$ cat src/rtl/ic_number_entry_ctrl.sv
// ic_number_entry_ctrl
// Front-panel sequencer for entering a 4-digit decimal IC number. The user
// edits the digits with buttons while the digits are shown on four 7-segment
// displays. Confirm strobes the pattern-to-number converter (ic_read) and
// waits, with a timeout, for its acknowledge. The block then reports done or
// error to the test sequencer.
//
// Ports:
//   clk              system clock
//   reset            asynchronous, active-high reset
//   btn_inc          debounced level; a rising edge increments the cursor digit
//   btn_next         debounced level; a rising edge moves the cursor left (3 wraps to 0)
//   btn_confirm      debounced level; a rising edge starts a conversion
//   btn_clear        debounced level; a rising edge zeroes everything and returns to edit
//   ic_no_generated  converter acknowledge (level)
//   HEX0..HEX3       active-low 7-segment patterns (HEX3 = thousands)
//   ic_read          strobe to the converter
//   bcd_digits       {d3,d2,d1,d0}, 4 bits each
//   cursor           digit under edit
//   busy             high while strobing or waiting for the acknowledge
//   entry_done       high after a successful conversion
//   entry_error      high after an acknowledge timeout
module ic_number_entry_ctrl #(
  parameter int READ_PULSE  = 4,
  parameter int ACK_TIMEOUT = 1000,
  parameter int BLINK_DIV   = 24
) (
  input  logic        clk,
  input  logic        reset,
  input  logic        btn_inc,
  input  logic        btn_next,
  input  logic        btn_confirm,
  input  logic        btn_clear,
  input  logic        ic_no_generated,
  output logic [6:0]  HEX0,
  output logic [6:0]  HEX1,
  output logic [6:0]  HEX2,
  output logic [6:0]  HEX3,
  output logic        ic_read,
  output logic [15:0] bcd_digits,
  output logic [1:0]  cursor,
  output logic        busy,
  output logic        entry_done,
  output logic        entry_error
);

  localparam int PW = $clog2(READ_PULSE + 1);
  localparam int TW = $clog2(ACK_TIMEOUT + 1);
  localparam logic [PW-1:0] PULSE_LOAD = PW'(READ_PULSE);
  localparam logic [PW-1:0] PULSE_ONE  = PW'(1);
  localparam logic [TW-1:0] TMO_LOAD   = TW'(ACK_TIMEOUT);
  localparam logic [TW-1:0] TMO_ONE    = TW'(1);
  localparam logic [BLINK_DIV-1:0] BLINK_ONE = BLINK_DIV'(1);

  // Bit positions inside the button vectors.
  localparam int B_INC     = 0;
  localparam int B_NEXT    = 1;
  localparam int B_CONFIRM = 2;
  localparam int B_CLEAR   = 3;

  typedef enum logic [2:0] {
    ST_EDIT     = 3'd0,
    ST_STROBE   = 3'd1,
    ST_WAIT_ACK = 3'd2,
    ST_DONE     = 3'd3,
    ST_ERROR    = 3'd4
  } state_t;

  // Active-low segment pattern (bits g..a) of one BCD digit.
  function automatic logic [6:0] seg7(input logic [3:0] digit);
    logic [6:0] pat;
    case (digit)
      4'd0:    pat = 7'b1000000;
      4'd1:    pat = 7'b1111001;
      4'd2:    pat = 7'b0100100;
      4'd3:    pat = 7'b0110000;
      4'd4:    pat = 7'b0011001;
      4'd5:    pat = 7'b0010010;
      4'd6:    pat = 7'b0000010;
      4'd7:    pat = 7'b1111000;
      4'd8:    pat = 7'b0000000;
      4'd9:    pat = 7'b0011000;
      default: pat = 7'b1111111;
    endcase
    return pat;
  endfunction

  logic [3:0]           btn_s, sync1_r, sync2_r, sync_d_r, edge_s;
  state_t               state_r, state_next_s;
  logic [15:0]          digits_r, digits_next_s;
  logic [1:0]           cursor_r, cursor_next_s;
  logic [3:0]           cur_digit_s;
  logic [PW-1:0]        pulse_cnt_r, pulse_next_s;
  logic [TW-1:0]        tmo_cnt_r, tmo_next_s;
  logic [BLINK_DIV-1:0] blink_cnt_r, blink_next_s;
  logic [3:0][6:0]      hex_r, hex_next_s;
  logic                 ic_read_r, busy_r, done_r, err_r;

  assign btn_s  = {btn_clear, btn_confirm, btn_next, btn_inc};
  // One-cycle pulse on the first synchronised cycle of a press.
  assign edge_s = sync2_r & ~sync_d_r;

  // Two-flop synchroniser plus a delayed copy for edge detection.
  always_ff @(posedge clk or posedge reset) begin
    if (reset) begin
      sync1_r  <= 4'b0000;
      sync2_r  <= 4'b0000;
      sync_d_r <= 4'b0000;
    end else begin
      sync1_r  <= btn_s;
      sync2_r  <= sync1_r;
      sync_d_r <= sync2_r;
    end
  end

  // Next-state logic. Clear outranks every other action, and within a state
  // the order is confirm > next > inc.
  always_comb begin
    state_next_s  = state_r;
    digits_next_s = digits_r;
    cursor_next_s = cursor_r;
    pulse_next_s  = pulse_cnt_r;
    tmo_next_s    = tmo_cnt_r;
    cur_digit_s   = digits_r[{cursor_r, 2'b00} +: 4];
    if (edge_s[B_CLEAR]) begin
      state_next_s  = ST_EDIT;
      digits_next_s = 16'h0000;
      cursor_next_s = 2'd0;
      pulse_next_s  = '0;
      tmo_next_s    = '0;
    end else begin
      case (state_r)
        ST_EDIT: begin
          if (edge_s[B_CONFIRM]) begin
            state_next_s = ST_STROBE;
            pulse_next_s = PULSE_LOAD;
          end else if (edge_s[B_NEXT]) begin
            cursor_next_s = cursor_r + 2'd1;
          end else if (edge_s[B_INC]) begin
            // The >= keeps the digit valid BCD even if it were ever corrupted.
            digits_next_s[{cursor_r, 2'b00} +: 4] =
              (cur_digit_s >= 4'd9) ? 4'd0 : cur_digit_s + 4'd1;
          end else begin
            state_next_s = ST_EDIT;
          end
        end
        ST_STROBE: begin
          if (pulse_cnt_r <= PULSE_ONE) begin
            state_next_s = ST_WAIT_ACK;
            pulse_next_s = '0;
            tmo_next_s   = TMO_LOAD;
          end else begin
            pulse_next_s = pulse_cnt_r - PULSE_ONE;
          end
        end
        ST_WAIT_ACK: begin
          // The acknowledge wins over a timeout expiring in the same cycle.
          if (ic_no_generated) begin
            state_next_s = ST_DONE;
            tmo_next_s   = '0;
          end else if (tmo_cnt_r <= TMO_ONE) begin
            state_next_s = ST_ERROR;
            tmo_next_s   = '0;
          end else begin
            tmo_next_s = tmo_cnt_r - TMO_ONE;
          end
        end
        ST_DONE, ST_ERROR: begin
          if (edge_s[B_CONFIRM]) begin
            state_next_s = ST_STROBE;
            pulse_next_s = PULSE_LOAD;
          end else begin
            state_next_s = state_r;
          end
        end
        default: begin
          state_next_s  = ST_EDIT;
          digits_next_s = 16'h0000;
          cursor_next_s = 2'd0;
        end
      endcase
    end
  end

  // Output decode from the next state, so the registered outputs change on
  // the same edge as the state they describe.
  always_comb begin
    blink_next_s = blink_cnt_r + BLINK_ONE;
    for (int i = 0; i < 4; i++) begin
      hex_next_s[i] = ((state_next_s == ST_EDIT) && (cursor_next_s == 2'(i)) &&
                       blink_next_s[BLINK_DIV-1]) ? 7'b1111111
                                                   : seg7(digits_next_s[4*i +: 4]);
    end
  end

  // State, digit, cursor and counter registers.
  always_ff @(posedge clk or posedge reset) begin
    if (reset) begin
      state_r     <= ST_EDIT;
      digits_r    <= 16'h0000;
      cursor_r    <= 2'd0;
      pulse_cnt_r <= '0;
      tmo_cnt_r   <= '0;
      blink_cnt_r <= '0;
    end else begin
      state_r     <= state_next_s;
      digits_r    <= digits_next_s;
      cursor_r    <= cursor_next_s;
      pulse_cnt_r <= pulse_next_s;
      tmo_cnt_r   <= tmo_next_s;
      blink_cnt_r <= blink_next_s;
    end
  end

  // Registered outputs.
  always_ff @(posedge clk or posedge reset) begin
    if (reset) begin
      hex_r     <= {4{7'b1000000}};
      ic_read_r <= 1'b0;
      busy_r    <= 1'b0;
      done_r    <= 1'b0;
      err_r     <= 1'b0;
    end else begin
      hex_r     <= hex_next_s;
      ic_read_r <= (state_next_s == ST_STROBE);
      busy_r    <= (state_next_s == ST_STROBE) || (state_next_s == ST_WAIT_ACK);
      done_r    <= (state_next_s == ST_DONE);
      err_r     <= (state_next_s == ST_ERROR);
    end
  end

  assign HEX0        = hex_r[0];
  assign HEX1        = hex_r[1];
  assign HEX2        = hex_r[2];
  assign HEX3        = hex_r[3];
  assign ic_read     = ic_read_r;
  assign busy        = busy_r;
  assign entry_done  = done_r;
  assign entry_error = err_r;
  assign bcd_digits  = digits_r;
  assign cursor      = cursor_r;

endmodule
$ cat config.mk
export PLATFORM = asap7
export DESIGN_NAME = ic_number_entry_ctrl
export DESIGN_NICKNAME = d
export VERILOG_FILES = /design/src/rtl/ic_number_entry_ctrl.sv
export SDC_FILE = /design/constraint.sdc
export NUM_CORES = 1
export LEC_CHECK = 0
export BUFFER_PORTS_ARGS = -buffer_cell BUFx2_ASAP7_75t_R
export CORE_MARGIN = 1
export CORE_UTILIZATION = 40
export CORNER = TC
export DETAILED_ROUTE_END_ITERATION = 12
export PLACE_DENSITY_LB_ADDON = 0.15
export SYNTH_ARGS = -nofsm -noshare
export SYNTH_HDL_FRONTEND = slang
export SYNTH_SLANG_ARGS = --single-unit
$ cat constraint.sdc
# times in ps, capacitances in fF
create_clock -name clk -period 955 [get_ports clk]
set_input_delay 191 -clock clk [delete_from_list [all_inputs] [get_ports clk]]
set_output_delay 191 -clock clk [all_outputs]
set_load 0.5 [all_outputs]
$ cat asap7_excerpts/config.mk
# Some lines of asap7/config.mk
# A value set with ?= is a default, which the design's own settings replace.
export DONT_USE_CELLS          = *x1p*_ASAP7* *xp*_ASAP7*
export DONT_USE_CELLS          += SDF* ICG*
export IO_PLACER_H             ?= M4
export IO_PLACER_V             ?= M5
export PLACE_DENSITY ?= 0.60
export MIN_ROUTING_LAYER       ?= M2
export MIN_CLK_ROUTING_LAYER   ?= M4
export MAX_ROUTING_LAYER       ?= M7
$ cat asap7_excerpts/tech.lef
# Some lines of asap7/lef/asap7_tech_1x_201209.lef
LAYER M1
  TYPE ROUTING ;
  DIRECTION VERTICAL ;
  PITCH 0.036 ;
  WIDTH 0.018 ;
END M1
LAYER M2
  TYPE ROUTING ;
  DIRECTION HORIZONTAL ;
  WIDTH 0.018 ;
  PITCH 0.045 0.036 ;
END M2
LAYER M3
  TYPE ROUTING ;
  DIRECTION VERTICAL ;
  PITCH 0.036 ;
  WIDTH 0.018 ;
END M3
LAYER M4
  TYPE ROUTING ;
  DIRECTION HORIZONTAL ;
  PITCH 0.048 ;
  WIDTH 0.024 ;
END M4
LAYER M5
  TYPE ROUTING ;
  DIRECTION VERTICAL ;
  PITCH 0.048 ;
  WIDTH 0.024 ;
END M5
LAYER M6
  TYPE ROUTING ;
  DIRECTION HORIZONTAL ;
  PITCH 0.064 ;
  WIDTH 0.032 ;
END M6
LAYER M7
  TYPE ROUTING ;
  DIRECTION VERTICAL ;
  PITCH 0.064 ;
  WIDTH 0.032 ;
  TYPE ROUTING ;
  DIRECTION VERTICAL ;
END M7
# Some lines of asap7/lef/asap7sc7p5t_28_R_1x_220121a.lef
SITE asap7sc7p5t
  CLASS CORE ;
  SIZE 0.054 BY 0.270 ;
END asap7sc7p5t
$ cat asap7_excerpts/setRC.tcl
# Some lines of asap7/setRC.tcl
# Resistance in kohm and capacitance in fF, per um of wire. Final timing uses extracted values instead.
set_layer_rc -layer M2 -resistance 4.62311E-02 -capacitance 1.84542E-01
set_layer_rc -layer M3 -resistance 3.63251E-02 -capacitance 1.53955E-01
set_layer_rc -layer M4 -resistance 2.03083E-02 -capacitance 1.89434E-01
set_layer_rc -layer M5 -resistance 1.93005E-02 -capacitance 1.71593E-01
set_layer_rc -layer M6 -resistance 1.18619E-02 -capacitance 1.76146E-01
set_layer_rc -layer M7 -resistance 1.25311E-02 -capacitance 1.47030E-01
set_wire_rc -signal -resistance 3.23151E-02 -capacitance 1.73323E-01
set_wire_rc -clock -resistance 5.13971E-02 -capacitance 1.44549E-01
$ cat asap7_excerpts/cells.lib
/* Parts of the Liberty data used for synthesis and timing (excerpt, values as in the source).
   Cells: for some kinds of gate, the type with the most instances after synthesis of run 1. Some
   cells of the worst setup path after synthesis of run 1 are included. Some of that path's arcs
   have their delay table, in full. Where several tables fit an arc's edges, the slowest sets its
   delay; tables that set no delay on this path are left out. Units and nominal conditions, the same
   in each file, are given once. Other cells, attributes and tables are omitted. */
/* asap7/lib/NLDM/asap7sc7p5t_AO_RVT_TT_nldm_211120.lib.gz */
library (asap7sc7p5t_AO_RVT_TT_nldm_211120) {
  delay_model : table_lookup;
  capacitive_load_unit (1,ff);
  leakage_power_unit : "1pW";
  time_unit : "1ps";
  voltage_unit : "1V";
  nom_temperature : 25;
  nom_voltage : 0.7;
  operating_conditions (PVT_0P7V_25C) {
    process : 1;
    temperature : 25;
    voltage : 0.7;
  }
  lu_table_template (delay_template_7x7_x1) {
    variable_1 : input_net_transition;
    variable_2 : total_output_net_capacitance;
  }
  cell (AO21x1_ASAP7_75t_R) {
    area : 0.08748;
    leakage_power () {
      value : 121.333;
    }
    pin (Y) {
      direction : output;
      function : "(A1 * A2) + (B)";
    }
    pin (A1) {
      direction : input;
      capacitance : 0.556025;
    }
    pin (A2) {
      direction : input;
      capacitance : 0.57002;
    }
    pin (B) {
      direction : input;
      capacitance : 0.570737;
    }
  }
  cell (AO32x1_ASAP7_75t_R) {
    area : 0.11664;
    pin (Y) {
      direction : output;
      function : "(A1 * A2 * A3) + (B1 * B2)";
      timing () {
        related_pin : "B1";
        timing_sense : positive_unate;
        timing_type : combinational;
        when : "(A1 * A2 * !A3 * B2)";
        cell_fall (delay_template_7x7_x1) {
          index_1 ("5, 10, 20, 40, 80, 160, 320");
          index_2 ("0.72, 1.44, 2.88, 5.76, 11.52, 23.04, 46.08");
          values ( \
            "28.1341, 31.5512, 37.2721, 47.3542, 66.3508, 103.86, 178.565", \
            "29.5465, 33.0748, 38.6973, 48.7076, 67.7304, 105.217, 179.944", \
            "32.463, 35.9005, 41.6236, 51.7072, 70.7364, 108.23, 182.956", \
            "38.9899, 42.4135, 48.0494, 58.1368, 77.1739, 114.661, 189.391", \
            "48.9623, 52.5583, 58.47, 68.7545, 87.906, 125.388, 200.053", \
            "62.83, 66.6937, 72.8497, 83.2436, 102.449, 140.196, 214.97", \
            "81.551, 85.9403, 92.5826, 103.306, 122.666, 160.253, 235.285" \
          );
        }
      }
    }
    pin (A1) {
      direction : input;
      capacitance : 0.502399;
    }
    pin (A2) {
      direction : input;
      capacitance : 0.416872;
    }
    pin (A3) {
      direction : input;
      capacitance : 0.465327;
    }
    pin (B1) {
      direction : input;
      capacitance : 0.443051;
    }
    pin (B2) {
      direction : input;
      capacitance : 0.401133;
    }
  }
}
/* asap7/lib/NLDM/asap7sc7p5t_INVBUF_RVT_TT_nldm_220122.lib.gz */
library (asap7sc7p5t_INVBUF_RVT_TT_nldm_211120) {
  cell (INVx1_ASAP7_75t_R) {
    area : 0.04374;
    leakage_power () {
      value : 51.1588;
    }
    pin (Y) {
      direction : output;
      function : "!A";
    }
    pin (A) {
      direction : input;
      capacitance : 0.619928;
    }
  }
}
/* asap7/lib/NLDM/asap7sc7p5t_SEQ_RVT_TT_nldm_220123.lib */
library (asap7sc7p5t_SEQ_RVT_TT_nldm_220123) {
  cell (DFFASRHQNx1_ASAP7_75t_R) {
    area : 0.37908;
    leakage_power () {
      value : 288.555;
    }
    pin (QN) {
      direction : output;
      function : "IQN";
    }
    pin (CLK) {
      direction : input;
      capacitance : 0.462899;
    }
    pin (D) {
      direction : input;
      capacitance : 0.561679;
    }
    pin (RESETN) {
      direction : input;
      capacitance : 0.73979;
    }
    pin (SETN) {
      direction : input;
      capacitance : 1.07945;
    }
    ff (IQN,IQNN) {
      clear : "!SETN";
      clocked_on : "CLK";
      next_state : "!D";
      preset : "!RESETN";
    }
  }
}
/* asap7/lib/NLDM/asap7sc7p5t_SIMPLE_RVT_TT_nldm_211120.lib.gz */
library (asap7sc7p5t_SIMPLE_RVT_TT_nldm_211120) {
  lu_table_template (delay_template_7x7_x1) {
    variable_1 : input_net_transition;
    variable_2 : total_output_net_capacitance;
  }
  cell (AND2x2_ASAP7_75t_R) {
    area : 0.08748;
    leakage_power () {
      value : 149.786;
    }
    pin (Y) {
      direction : output;
      function : "(A * B)";
    }
    pin (A) {
      direction : input;
      capacitance : 0.483326;
    }
    pin (B) {
      direction : input;
      capacitance : 0.526322;
    }
  }
  cell (OR3x1_ASAP7_75t_R) {
    area : 0.08748;
    pin (Y) {
      direction : output;
      function : "(A) + (B) + (C)";
      timing () {
        related_pin : "C";
        timing_sense : positive_unate;
        timing_type : combinational;
        cell_fall (delay_template_7x7_x1) {
          index_1 ("5, 10, 20, 40, 80, 160, 320");
          index_2 ("0.72, 1.44, 2.88, 5.76, 11.52, 23.04, 46.08");
          values ( \
            "27.9606, 31.5357, 37.4773, 47.77, 66.8839, 104.335, 178.991", \
            "29.074, 32.6708, 38.621, 48.8835, 68.0187, 105.477, 180.134", \
            "31.1625, 34.7543, 40.6799, 50.9759, 70.111, 107.56, 182.219", \
            "34.8504, 38.4776, 44.4442, 54.7112, 73.8859, 111.315, 185.969", \
            "40.131, 43.9123, 50.0861, 60.5315, 79.814, 117.305, 191.944", \
            "47.9471, 51.9898, 58.5046, 69.3361, 88.8213, 126.511, 201.259", \
            "60.1479, 64.6324, 71.6151, 82.9485, 102.859, 140.383, 215.225" \
          );
        }
      }
    }
    pin (A) {
      direction : input;
      capacitance : 0.591509;
    }
    pin (B) {
      direction : input;
      capacitance : 0.553062;
    }
    pin (C) {
      direction : input;
      capacitance : 0.553348;
    }
  }
}
# Word-level counts from Yosys, hierarchy flattened
# Memory sizes are Yosys's and may differ from the RTL's.
# Index checks and enable logic that the tools add are counted.
classes:
  eq_ne: 13
  n_addsub: 6
  reduce_logical: 19
  shift: 3
  bitwise: 2
  order_cmp: 3
  muxes: 33
op_table:
  columns: ["cell", "n"]
  rows:
  - ["16-bit two-way mux", 4]
  - ["10-bit two-way mux", 4]
  - ["3-bit two-way mux", 11]
  - ["16-bit one-hot mux with 2 select lines", 1]
  - ["7-bit two-way mux", 4]
  - ["24-bit by 1-bit adder with 24-bit output, second input constant", 1]
  - ["10-bit one-hot mux with 2 select lines", 1]
  - ["16-bit bitwise mux", 1]
  - ["4-bit by 6-bit variable shift with 16-bit output, first input constant", 1]
  - ["16-bit by 5-bit indexed part select with 4-bit output", 1]
  - ["4-bit by 6-bit indexed part select with 16-bit output", 1]
  - ["3-bit by 2-bit equality test with 1-bit output, second input constant", 4]
  - ["3-bit one-hot mux with 4 select lines", 1]
  - ["10-bit by 1-bit <= comparator with 1-bit output, second input constant", 1]
  - ["10-bit by 1-bit subtractor with 10-bit output, second input constant", 1]
  - ["1-bit logical AND", 8]
  - ["3-bit by 1-bit equality test with 1-bit output, second input constant", 2]
  - ["3-bit equality test, second input constant", 2]
  - ["3-bit zero test", 2]
  - ["2-bit two-way mux", 3]
  - ["4-bit negation with 6-bit output", 1]
  - ["3-bit one-hot mux with 2 select lines", 1]
  - ["3-bit nonzero test", 2]
  - ["4-bit by 1-bit adder with 4-bit output, second input constant", 1]
  - ["other kinds (18)", 20]
totals:
  register_bits: 102
  n_memories: 4
  wordCells: 100
  output_inout_bits: 50
  inputBits: 7
  romBits: 448
mem_list:
  columns: ["name", "depth", "word_bits", "rd", "rd_clocked_by_memory_dff", "write_ports", "line_no", "rtl"]
  rows:
  - ["(name not given)", 16, 7, 1, 0, 0, "72", "case (digit)"]
  - ["(name not given)", 16, 7, 1, 0, 0, "72", null]
  - ["(name not given)", 16, 7, 1, 0, 0, "72", null]
  - ["(name not given)", 16, 7, 1, 0, 0, "72", null]

# Longest topological paths before layout
# Gate-level depths: netlist of run 1.
# An unclocked memory read counts as a cell.
logic_depth:
  word_depth: 12
  mapped_depth: 12
  depth_no_buf: 9

# Least setup slack after synthesis of run 1
# OpenSTA, ideal clock, no wires.
synth_timing:
  kind: "in2reg"
  start: "in ic_no_generated"
  end: "reg hex_r, in the netlist HEX2[1]"
  path_stages: 8
  t_required_ps: 936.3
  setup_ps: 18.7
  arrival_time_ps: 423.3
  path_slack_ps: 513.0
  path_cell_list: "OR5x1 > AO32x1 > NAND2x1 > INVx1 > OR4x1 > OR3x1 > OAI21x1 > OR2x2"
synth_lines:
  columns: ["item", "line_no", "rtl"]
  rows:
  - ["start: declaration", "34", "input logic ic_no_generated,"]
  - ["end signal: assignment", "218", "hex_r <= {4{7'b1000000}};"]
  - ["end signal: assignment", "224", "hex_r <= hex_next_s;"]
  - ["end: declaration", "96", "logic [3:0][6:0] hex_r, hex_next_s;"]

# Worst setup path after layout of run 1
layout_timing:
  start: "reg cursor_r[1] (netlist: cursor[1])"
  end: "out cursor[1]"
layout_lines:
  columns: ["item", "line_no", "rtl"]
  rows:
  - ["start: declaration", "91", "logic [1:0] cursor_r, cursor_next_s;"]
  - ["start signal: assignment", "208", "cursor_r <= cursor_next_s;"]
  - ["end: declaration", "41", "output logic [1:0] cursor,"]
# No word-level cell between the ends.

# Use of the excerpt's cells after synthesis of run 1
synth_cell_usage:
  columns: ["lib_cell", "n", "total_area_um2"]
  rows:
  - ["DFFASRHQNx1", 101, 38.287]
  - ["INVx1", 82, 3.587]
  - ["AND2x2", 47, 4.112]
  - ["AO21x1", 45, 3.937]
  - ["OR3x1", 24, 2.100]
  - ["AO32x1", 3, 0.350]
  - ["types not in the excerpt (35)", 272, 31.493]
  - ["total", 574, 83.864]

# Slew, load and delay along the worst setup path after synthesis of run 1
# OpenSTA, ideal clock, no wires.
synth_launch:
  kind: "in2reg"
  input_arrival_ps: 191.0
synth_arcs:
  columns: ["lib_cell", "pins", "edge_in_out", "input_transition_ps", "load_fF", "arc_delay_ps", "t_out_ps"]
  rows:
  - ["OR5x1", "A->Y", "fall->fall", 0.0, 0.44, 34.3, 225.3]
  - ["AO32x1", "B1->Y", "fall->fall", 14.1, 0.99, 32.1, 257.3]
  - ["NAND2x1", "B->Y", "fall->rise", 13.8, 2.07, 17.1, 274.4]
  - ["INVx1", "A->Y", "rise->fall", 28.0, 2.13, 17.9, 292.3]
  - ["OR4x1", "B->Y", "fall->fall", 20.5, 3.67, 51.3, 343.6]
  - ["OR3x1", "C->Y", "fall->fall", 33.8, 1.82, 38.9, 382.5]
  - ["OAI21x1", "B->Y", "fall->rise", 19.5, 2.75, 15.4, 397.9]
  - ["OR2x2", "A->Y", "rise->rise", 32.2, 0.56, 25.4, 423.3]
synth_capture:
  arrival_time_ps: 423.3
  t_required_ps: 936.3
  path_slack_ps: 513.0

==> qor.yml, run 1 <==
run_status: "finished, final reports clean"
power.leakage_nw: 71.9
p_sw_share_pct: 42.5
hold_path_end: "sync2_r[0]"
internal-power_uw: 208
start_util_pct: 40.6
wl_mm: 1.59
netlist.area_leader.share_pct: 45.7
cts_setup_buffers: 0
yosys_warnings: 1
crit_required_ps: 764
holdPathStages: 1
r2r-start: "cursor[1]"
setup_viol: 0
ys_seq_area_share_pct: 45.7
drv_slew: 0
ir_worst_vdd_mv: 1.05
die_y_um: 16.5
maxCapViolations: 0
tightestPinTransition_ps: 189
wl_per_cell_um: 1.91
timing.fmax_mhz: 1990
m2_length_um: 594
combPwrFrac_pct: 43.4
ys_ff_latch: 101
place_congestion: 0.553
utilization_pct: 46.6
ioPinCount: 57
synth.most_common_cell: "DFFASRHQNx1"
cts_tree: "built"
yosys.area.top_type: "DFFASRHQNx1"
holdCritStartpoint: "sync1_r[0]"
drive_gt1_share_pct: 29.0
power.switching_uw: 154
clk_latency_ps: 68
final_hold_viol_count: 0
cp-start-kind: "register"
antennaDiodeCount: 0
syn_to_final_growth_pct: 14.7
slew_headroom_pct: 40.8
clock_skew_ps: 5.80
layout_min_cycle_time_ps: 502
dp_hpwl_mm: 1.18
p_seq_share_pct: 37.3
synth_area_leaders: "DFFASRHQNx1 (46%), AND2x2 (4.9%), AO21x1 (4.7%), INVx1 (4.3%), OAI21x1 (3.2%)"
path_clk_slew_ps: 30
core-area_um2: 206
cp_max_fo: 17
grt_max_degree: 102
die_x_um: 16.5
htreeDepth: 3
m3_length_um: 861
m4WireLength_um: 96
grt_usage_pct: 7.31
post-route-period-util_pct: 52.6
hp-class: "register to register"
nets: 729
pwr-share-clk_pct: 19.2
vias: 5652
fin_setup_tns_ps: 0
rsz0062_at_grt: "no"
remaining_drc_errors: 0
fin_cells: 833
cts_hold_buf: 0
ant_nets: 0
grt_overflow: 0
netlist_top_cells_count: "DFFASRHQNx1 (101), INVx1 (82), AND2x2 (47)"
rows: 53
dieArea_um2: 272
r2r_slack_ps: 458
r2r_cells: 9
drt_iter0_drc: 97
cp-end-kind: "primary output"
grt_pass1_wl_mm: 2.56
placed_area_um2: 94.1
final_area_um2: 96.2
pwr_density_cell_nw_per_um2: 3760
drt_first_pass_iters: 2
netlist_instances: 574
synth_cell_types: 41
clock_sinks: 101
critPathArrivalTime_ps: 311
avgViaCountPerCell: 6.79
cts_buffers: 9
syn_area_per_cell_um2: 0.146
cts_resized: 0
grt_pass1_vias: 5318
crit_path_start: "cursor[1]"
postSynth.asyncResetShare_pct: 100
port-buffer-count: 56
reg2reg_to: "HEX2[3]"
critical_path_class: "register to primary output"
place_inst: 817
clockBufferDepth: 2
clockRootBuffer: "BUFx4"
syn_area_um2: 83.9
synth-main-ff-cell: "DFFASRHQNx1"
critical path, cell delays in order (launching register included):
cell	delay (ps)
DFFASRHQNx1	118
INVx1	82
BUFx2	43
registers in the layout (all words and copies together) (netlist names), 2 cells and up:
register and count:
blink_cnt_r 24, bcd_digits 16, tmo_cnt_r 10, HEX0 7, HEX1 7, HEX2 7, HEX3 7, sync1_r 4
sync2_r 4, sync_d_r 4, pulse_cnt_r 3, cursor 2, state_r 2
power by group through the flow:
stage | sequential (mW) | combinational [mW] | clock [mW]
final | 0.135 | 0.157 | 0.0694
after global routing | 0.137 | 0.166 | 0.0748
after CTS | 0.135 | 0.157 | 0.0714
after detailed placement | 0.138 | 0.157 | 0
after global placement | 0.138 | 0.156 | 0
after floorplan | 0.129 | 0.143 | 0
cells in the final DEF (no fill, tap or decap), types with 6 or more instances in the layout:
| master | synthesis | layout |
|---|---|---|
| AND2x2 | 47 | 47 |
| AND3x1 | 23 | 23 |
| AND4x1 | 6 | 6 |
| AO21x1 | 45 | 45 |
| AO221x1 | 6 | 6 |
| AOI211x1 | 7 | 7 |
| AOI22x1 | 6 | 6 |
| BUFx2 | 18 | 57 |
| BUFx4 | 0 | 9 |
| DFFASRHQNx1 | 101 | 101 |
| INVx1 | 82 | 81 |
| NAND2x1 | 29 | 29 |
| NOR2x1 | 21 | 21 |
| OA211x2 | 12 | 12 |
| OA21x2 | 17 | 17 |
| OAI21x1 | 23 | 23 |
| OR2x2 | 14 | 14 |
| OR3x1 | 24 | 24 |
| OR4x1 | 13 | 13 |
| OR5x1 | 7 | 7 |
| TIEHIx1 | 1 | 101 |
| XNOR2x2 | 11 | 11 |
| XOR2x2 | 14 | 14 |
worst max path at each step:
| stage | cells past startpoint | slack (ps) | end |
|---|---|---|---|
| after floorplan | 1 | 374 | HEX0[6] |
| after global placement | 9 | 467 | HEX0[0] |
| after detailed placement | 9 | 462 | HEX2[3] |
| after CTS | 2 | 453 | cursor[1] |
| after global routing | 2 | 441 | cursor[1] |
| final | 2 | 453 | cursor[1] |
logic make-up after synthesis:
group,after synthesis,share of synthesized area [%]
other,1,0.0522
XOR/XNOR,26,4.99
AO/OA/AOI/OAI,144,21.1
adder cells (fa/ha/maj),1,0.156
flip-flops,101,45.7
AND/OR/NAND/NOR,196,21.7
buffers and inverters,105,6.31
stage by stage:
step	total power, mW	setup slack, ps	hold WS (ps)
detailed placement	0.295	462	48.4
CTS	0.364	453	47.2
finish	0.361	453	45.9
global placement	0.293	467	47.0
global route	0.377	441	48.1
floorplan	0.272	374	46.6
per-layer routing:
metal | GRT usage [%] | vias to the layer above | share of wire, %
M1 | - | 2150 | -
M4 | 1.77 | 41 | 6.0
M6 | 0 | 0 | 0
M3 | 16.2 | 227 | 54
M2 | 15.7 | 3234 | 37
M5 | 1.65 | 0 | 2.4
M7 | 0 | - | 0
final cells by class:
type                            instances  area, um2
Multi-Input combinational cell        367       40.2
Inverter                               84       3.75
Clock inverter                          5      0.933
Tap cell                              106       3.09
Clock buffer                           11       1.17
Sequential cell                       101       38.3
Fill cell                            1088        110
Tie cell                              101       4.42
Timing Repair Buffer                   58       4.32
(Power assumes the default switching activity.)
==> run 2: changes to the inputs <==
==> constraint.sdc (replaced) <==
# times in ps, capacitances in fF
create_clock -name clk -period 490 [get_ports clk]
set_input_delay 98 -clock clk [delete_from_list [all_inputs] [get_ports clk]]
set_output_delay 98 -clock clk [all_outputs]
set_load 0.5 [all_outputs]
==> qor.yml, run 2 (synthesized netlist as in run 1, its figures left out) <==
run_status: "finished, final reports clean"
final_cell_mix: "DFFASRHQNx1 (101), TIEHIx1 (101), INVx1 (81)"
cp-start-kind: "register"
utilization_pct: 46.5  # -0.11 points
combPwrFrac_pct: 44.2  # +0.8 points
rows: 53  # unchanged
die_y_um: 16.5  # unchanged
clk_latency_ps: 67  # about the same
crit_family: "simple AND/OR/NAND/NOR gates"
crit_required_ps: 539  # -225 ps
p_sw_share_pct: 41.7  # -0.80 points
remaining_drc_errors: 0  # unchanged
dp_hpwl_mm: 1.19  # +0.41%
cts_hold_buf: 0  # unchanged
rsz0062_at_grt: "no"
grt_usage_pct: 7.31  # about the same
start_util_pct: 40.6  # unchanged
power.switching_uw: 294  # +91%
cts_buffers: 9  # unchanged
core-area_um2: 206  # unchanged
die_x_um: 16.5  # unchanged
clockRootBuffer: "BUFx4"
critical_path_class: "register to register"
path_clk_slew_ps: 31  # about the same
cts_setup_buffers: 0  # unchanged
grt_pass1_vias: 5273  # -0.85%
syn_to_final_growth_pct: 14.4
setup_viol: 0  # unchanged
tightestPinTransition_ps: 167  # -22.4 ps
dieArea_um2: 272  # unchanged
layout_min_cycle_time_ps: 449
nets: 732  # +0.41%
regMostFlops: "blink_cnt_r"
internal-power_uw: 411  # +98%
grt_pass1_wl_mm: 2.56  # +0.16%
ir_worst_vdd_mv: 1.66  # +59%
r2r_cells: 8  # -1
pwr-share-clk_pct: 19.2  # about the same
drv_slew: 0  # unchanged
m4WireLength_um: 94  # -2.1%
pwr_density_cell_nw_per_um2: 7340  # +95%
grt_overflow: 0  # unchanged
wl_mm: 1.57  # -1.4%
drt_first_pass_iters: 4  # +2
drive_gt1_share_pct: 29.2  # +0.19 points
crit_top_cell: "OR4x2"
hold-worst-slack_ps: 26.4  # -19.5 ps
holdPathStages: 1  # unchanged
cp-end-kind: "register"
ioPinCount: 57  # unchanged
m2_length_um: 600  # +1.0%
htreeDepth: 3  # unchanged
power.leakage_nw: 72.3  # +0.55%
cp_slowest_cell: "DFFASRHQNx1"
path_buf_inv: 0  # -2
clockBufferDepth: 2  # unchanged
slew_headroom_pct: 47.8  # +7.0 points
clock_sinks: 101  # unchanged
vias: 5679  # +0.48%
hp-class: "input port to register"
grt_max_degree: 53  # -48%
wl_per_cell_um: 1.88  # -1.7%
max_stage_delay_ps: 81  # -37 ps
clock_skew_ps: 4.87  # -0.932 ps
critPathArrivalTime_ps: 498  # +187 ps
fin_setup_tns_ps: 0  # unchanged
p_seq_share_pct: 36.5  # -0.8 points
cts_resized: 0  # unchanged
ant_nets: 0  # unchanged
port-buffer-count: 56  # unchanged
maxCapViolations: 0  # unchanged
cts_tree: "built"
avgViaCountPerCell: 6.80  # +0.24%
crit_chain: "OR4x2 > OR5x1 > OR2x2 > OR4x2 > OR4x2 > OR4x1 > OR2x2 > XOR2x1"
final_hold_viol_count: 0  # unchanged
m3_length_um: 833  # -3.3%
post-route-period-util_pct: 91.6
place_congestion: 0.561  # +1.4%
drt_iter0_drc: 131  # +35%
cp_max_fo: 6  # -11
largest_register_ffs: 24  # unchanged
timing.fmax_mhz: 2230
antennaDiodeCount: 0  # unchanged
worst-path-stages: 8  # +6
## run 2: final cells by class
type,instances,area (um2)
clock buffer,11,1.30
clock inverter,4,0.379
timing repair buffer,61,4.52
sequential,101,38.3
multi-input combinational,367,40.2
tap,106,3.09
inverter,84,3.75
fill,1062,110
tie,101,4.42
## run 2: worst register-to-register path, delay by kind of cell (launching register included)
kind          cells  stage delay (ps)
simple gates      7              339
xor+xnor          1               11
flops             1               81
## run 2: path summary, 6_finish.rpt
check | startpoint | endpoint | slack (ps)
max | blink_cnt_r[0] | blink_cnt_r[22] | 41
min reg2reg | sync1_r[0] | sync2_r[0] | 45
min | btn_clear | sync1_r[3] | 26
max in group asynchronous | reset | tmo_cnt_r[3] | 307
max reg2reg | blink_cnt_r[0] | blink_cnt_r[22] | 41
min in group asynchronous | reset | bcd_digits[11] | 59
## run 2: power groups by stage
stage	logic [mW]	registers, mW	clock network, mW
2_1_floorplan	0.280	0.251	0
5_1_grt	0.329	0.261	0.145
3_3_place_gp	0.308	0.263	0
6_report	0.312	0.257	0.136
3_5_place_dp	0.311	0.263	0
4_1_cts	0.312	0.258	0.139
## run 2: layer usage
metal	track usage, %	part of all wire [%]	vias to the layer above
M1	-	-	2155
M3	15.8	53	229
M6	0	0	0
M2	16.1	38	3249
M4	1.80	6.0	46
M7	0	0	-
M5	1.75	2.4	0
## run 2: through the flow
stage	setup slack, ps	area [um2]	std cells	total power, mW
CTS	40.4	96.0	835	0.708
global route	29.9	96.0	835	0.735
floorplan	1.71	88.2	674	0.531
global placement	46.8	94.3	820	0.571
finish	41.4	96.0	835	0.705
detailed placement	42.6	94.3	820	0.574
==> run 3: changes to the inputs <==
--- a/config.mk
+++ b/config.mk
@@ -5,7 +5,7 @@
 export SDC_FILE = /design/constraint.sdc
 export NUM_CORES = 1
 export LEC_CHECK = 0
-export BUFFER_PORTS_ARGS = -buffer_cell BUFx2_ASAP7_75t_R
+export BUFFER_PORTS_ARGS = -buffer_cell BUFx3_ASAP7_75t_R
 export CORE_MARGIN = 1
 export CORE_UTILIZATION = 40
 export CORNER = TC
==> qor.yml, run 3 (synthesized netlist as in run 1, its figures left out) <==
placed_area_um2: 95.1  # +0.83%
crit_chain: "OR4x2 > OR5x1 > OR2x2 > OR4x2 > OR4x2 > OR4x1 > OR2x2 > XOR2x1"
clockRootBuffer: "BUFx4"
drt_first_pass_iters: 3  # -1
final_hold_viol_count: 0  # unchanged
crit_family: "simple AND/OR/NAND/NOR gates"
fin_setup_tns_ps: 0  # unchanged
critical_path_class: "register to register"
clock_sinks: 101  # unchanged
max_stage_delay_ps: 81  # about the same
critPathArrivalTime_ps: 496  # -2 ps
wl_mm: 1.56  # -0.38%
grt_pass1_wl_mm: 2.49  # -2.9%
combPwrFrac_pct: 44.8  # +0.6 points
hold-worst-slack_ps: 23.8  # -2.54 ps
antennaDiodeCount: 0  # unchanged
p_seq_share_pct: 36.0  # -0.5 points
drv_slew: 0  # unchanged
ant_nets: 0  # unchanged
clockBufferDepth: 2  # unchanged
nets: 731  # -0.14%
syn_to_final_growth_pct: 15.9
grt_overflow: 0  # unchanged
die_x_um: 16.5  # unchanged
start_util_pct: 40.6  # unchanged
grt_usage_pct: 7.16  # -0.15 points
path_buf_inv: 0  # unchanged
crit_required_ps: 539  # about the same
dieArea_um2: 272  # unchanged
ir_worst_vdd_mv: 2.23  # +34%
grt_pass1_vias: 5130  # -2.7%
cts_setup_buffers: 0  # unchanged
post-route-period-util_pct: 91.3  # -0.29 points
cp_max_fo: 6  # unchanged
vias: 5592  # -1.5%
largest_register_ffs: 24  # unchanged
p_sw_share_pct: 42.0  # +0.26 points
layout_min_cycle_time_ps: 447  # -1.42 ps
place_congestion: 0.554  # -1.4%
clk_latency_ps: 68  # about the same
cp-start-kind: "register"
cts_tree: "built"
hp-class: "input port to register"
cts_resized: 0  # unchanged
cp-end-kind: "register"
tightestPinTransition_ps: 204  # +37.1 ps
final_cell_mix: "DFFASRHQNx1 (101), TIEHIx1 (101), INVx1 (81)"
avgViaCountPerCell: 6.70  # -1.5%
rows: 53  # unchanged
maxCapViolations: 0  # unchanged
run_status: "finished, final reports clean"
internal-power_uw: 414  # +0.72%
drive_gt1_share_pct: 29.2  # unchanged
core-area_um2: 206  # unchanged
regMostFlops: "blink_cnt_r"
wl_per_cell_um: 1.87  # -0.38%
clock_skew_ps: 4.76  # -0.109 ps
power.leakage_nw: 75.5  # +4.5%
p_total_uw: 713  # +1.2%
cts_buffers: 9  # unchanged
htreeDepth: 3  # unchanged
cts_hold_buf: 0  # unchanged
rsz0062_at_grt: "no"
port-buffer-count: 56  # unchanged
crit_top_cell: "OR4x2"
drt_iter0_drc: 154  # +18%
utilization_pct: 47.1  # +0.59 points
grt_max_degree: 66  # +25%
die_y_um: 16.5  # unchanged
ioPinCount: 57  # unchanged
pwr_density_cell_nw_per_um2: 7330  # about the same
final_area_um2: 97.2  # +1.3%
remaining_drc_errors: 0  # unchanged
slew_headroom_pct: 36.2  # -12 points
setup_viol: 0  # unchanged
path_clk_slew_ps: 32  # +2 ps
pwr-share-clk_pct: 19.2  # about the same
power.switching_uw: 299  # +1.8%
dp_hpwl_mm: 1.17  # -1.4%
timing.fmax_mhz: 2240  # +0.32%
cp_slowest_cell: "DFFASRHQNx1"
## run 3: cell types whose count changed in the layout (fill, tap and decap cells not counted), sizes merged
cell,previous run,this run
BUF,72,71
INV,88,87
CKINVDC,0,2
## run 3: area by class of cell
cell class | instances | area, um2
fill | 1068 | 109
multi-input combinational | 367 | 40.2
sequential | 101 | 38.3
timing repair buffer | 60 | 5.31
tie | 101 | 4.42
inverter | 84 | 3.75
tap | 106 | 3.09
clock buffer | 11 | 1.20
clock inverter | 5 | 0.919
## run 3: worst paths after layout
| check | cells past startpoint | slack [ps] | to | from |
|---|---|---|---|---|
| worst max-delay path | 8 | 43 | blink_cnt_r[22] | blink_cnt_r[0] |
| worst min-delay path | 1 | 24 | sync1_r[3] | btn_clear |
| worst max register to register | 8 | 43 | blink_cnt_r[22] | blink_cnt_r[0] |
| worst min register to register | 1 | 45 | sync2_r[3] | sync1_r[3] |
| max in group asynchronous | 3 | 307 | blink_cnt_r[8] | reset |
| min in group asynchronous | 2 | 66 | sync1_r[3] | reset |
## run 3: metrics by stage
stage / worst slack (ps) / std cells
4_1_cts: 42.9 / 835
2_1_floorplan: 1.71 / 674
5_1_grt: 32.4 / 835
6_report: 42.8 / 835
3_3_place_gp: 46.7 / 819
3_5_place_dp: 42.2 / 819
## run 3: per-layer routing
| layer | wire, um | track usage (%) | up-vias |
|---|---|---|---|
| M1 | - | - | 2155 |
| M6 | 0 | 0 | 0 |
| M4 | 98 | 1.81 | 42 |
| M7 | 0 | 0 | - |
| M2 | 600 | 15.8 | 3187 |
| M5 | 36 | 1.74 | 0 |
| M3 | 827 | 15.4 | 208 |
## run 3: worst register-to-register path: cells and delay by family, from the launching register on
family | cells | stage delay (ps)
XOR/XNOR | 1 | 11
flip-flops | 1 | 81
AND/OR/NAND/NOR | 7 | 337
## run 3: power by group through the flow
stage	Clock, mW	Combinational [mW]	Sequential (mW)
floorplan	0	0.280	0.251
global placement	0	0.315	0.263
detailed placement	0	0.318	0.263
CTS	0.141	0.319	0.257
global route	0.148	0.336	0.260
finish	0.137	0.319	0.257
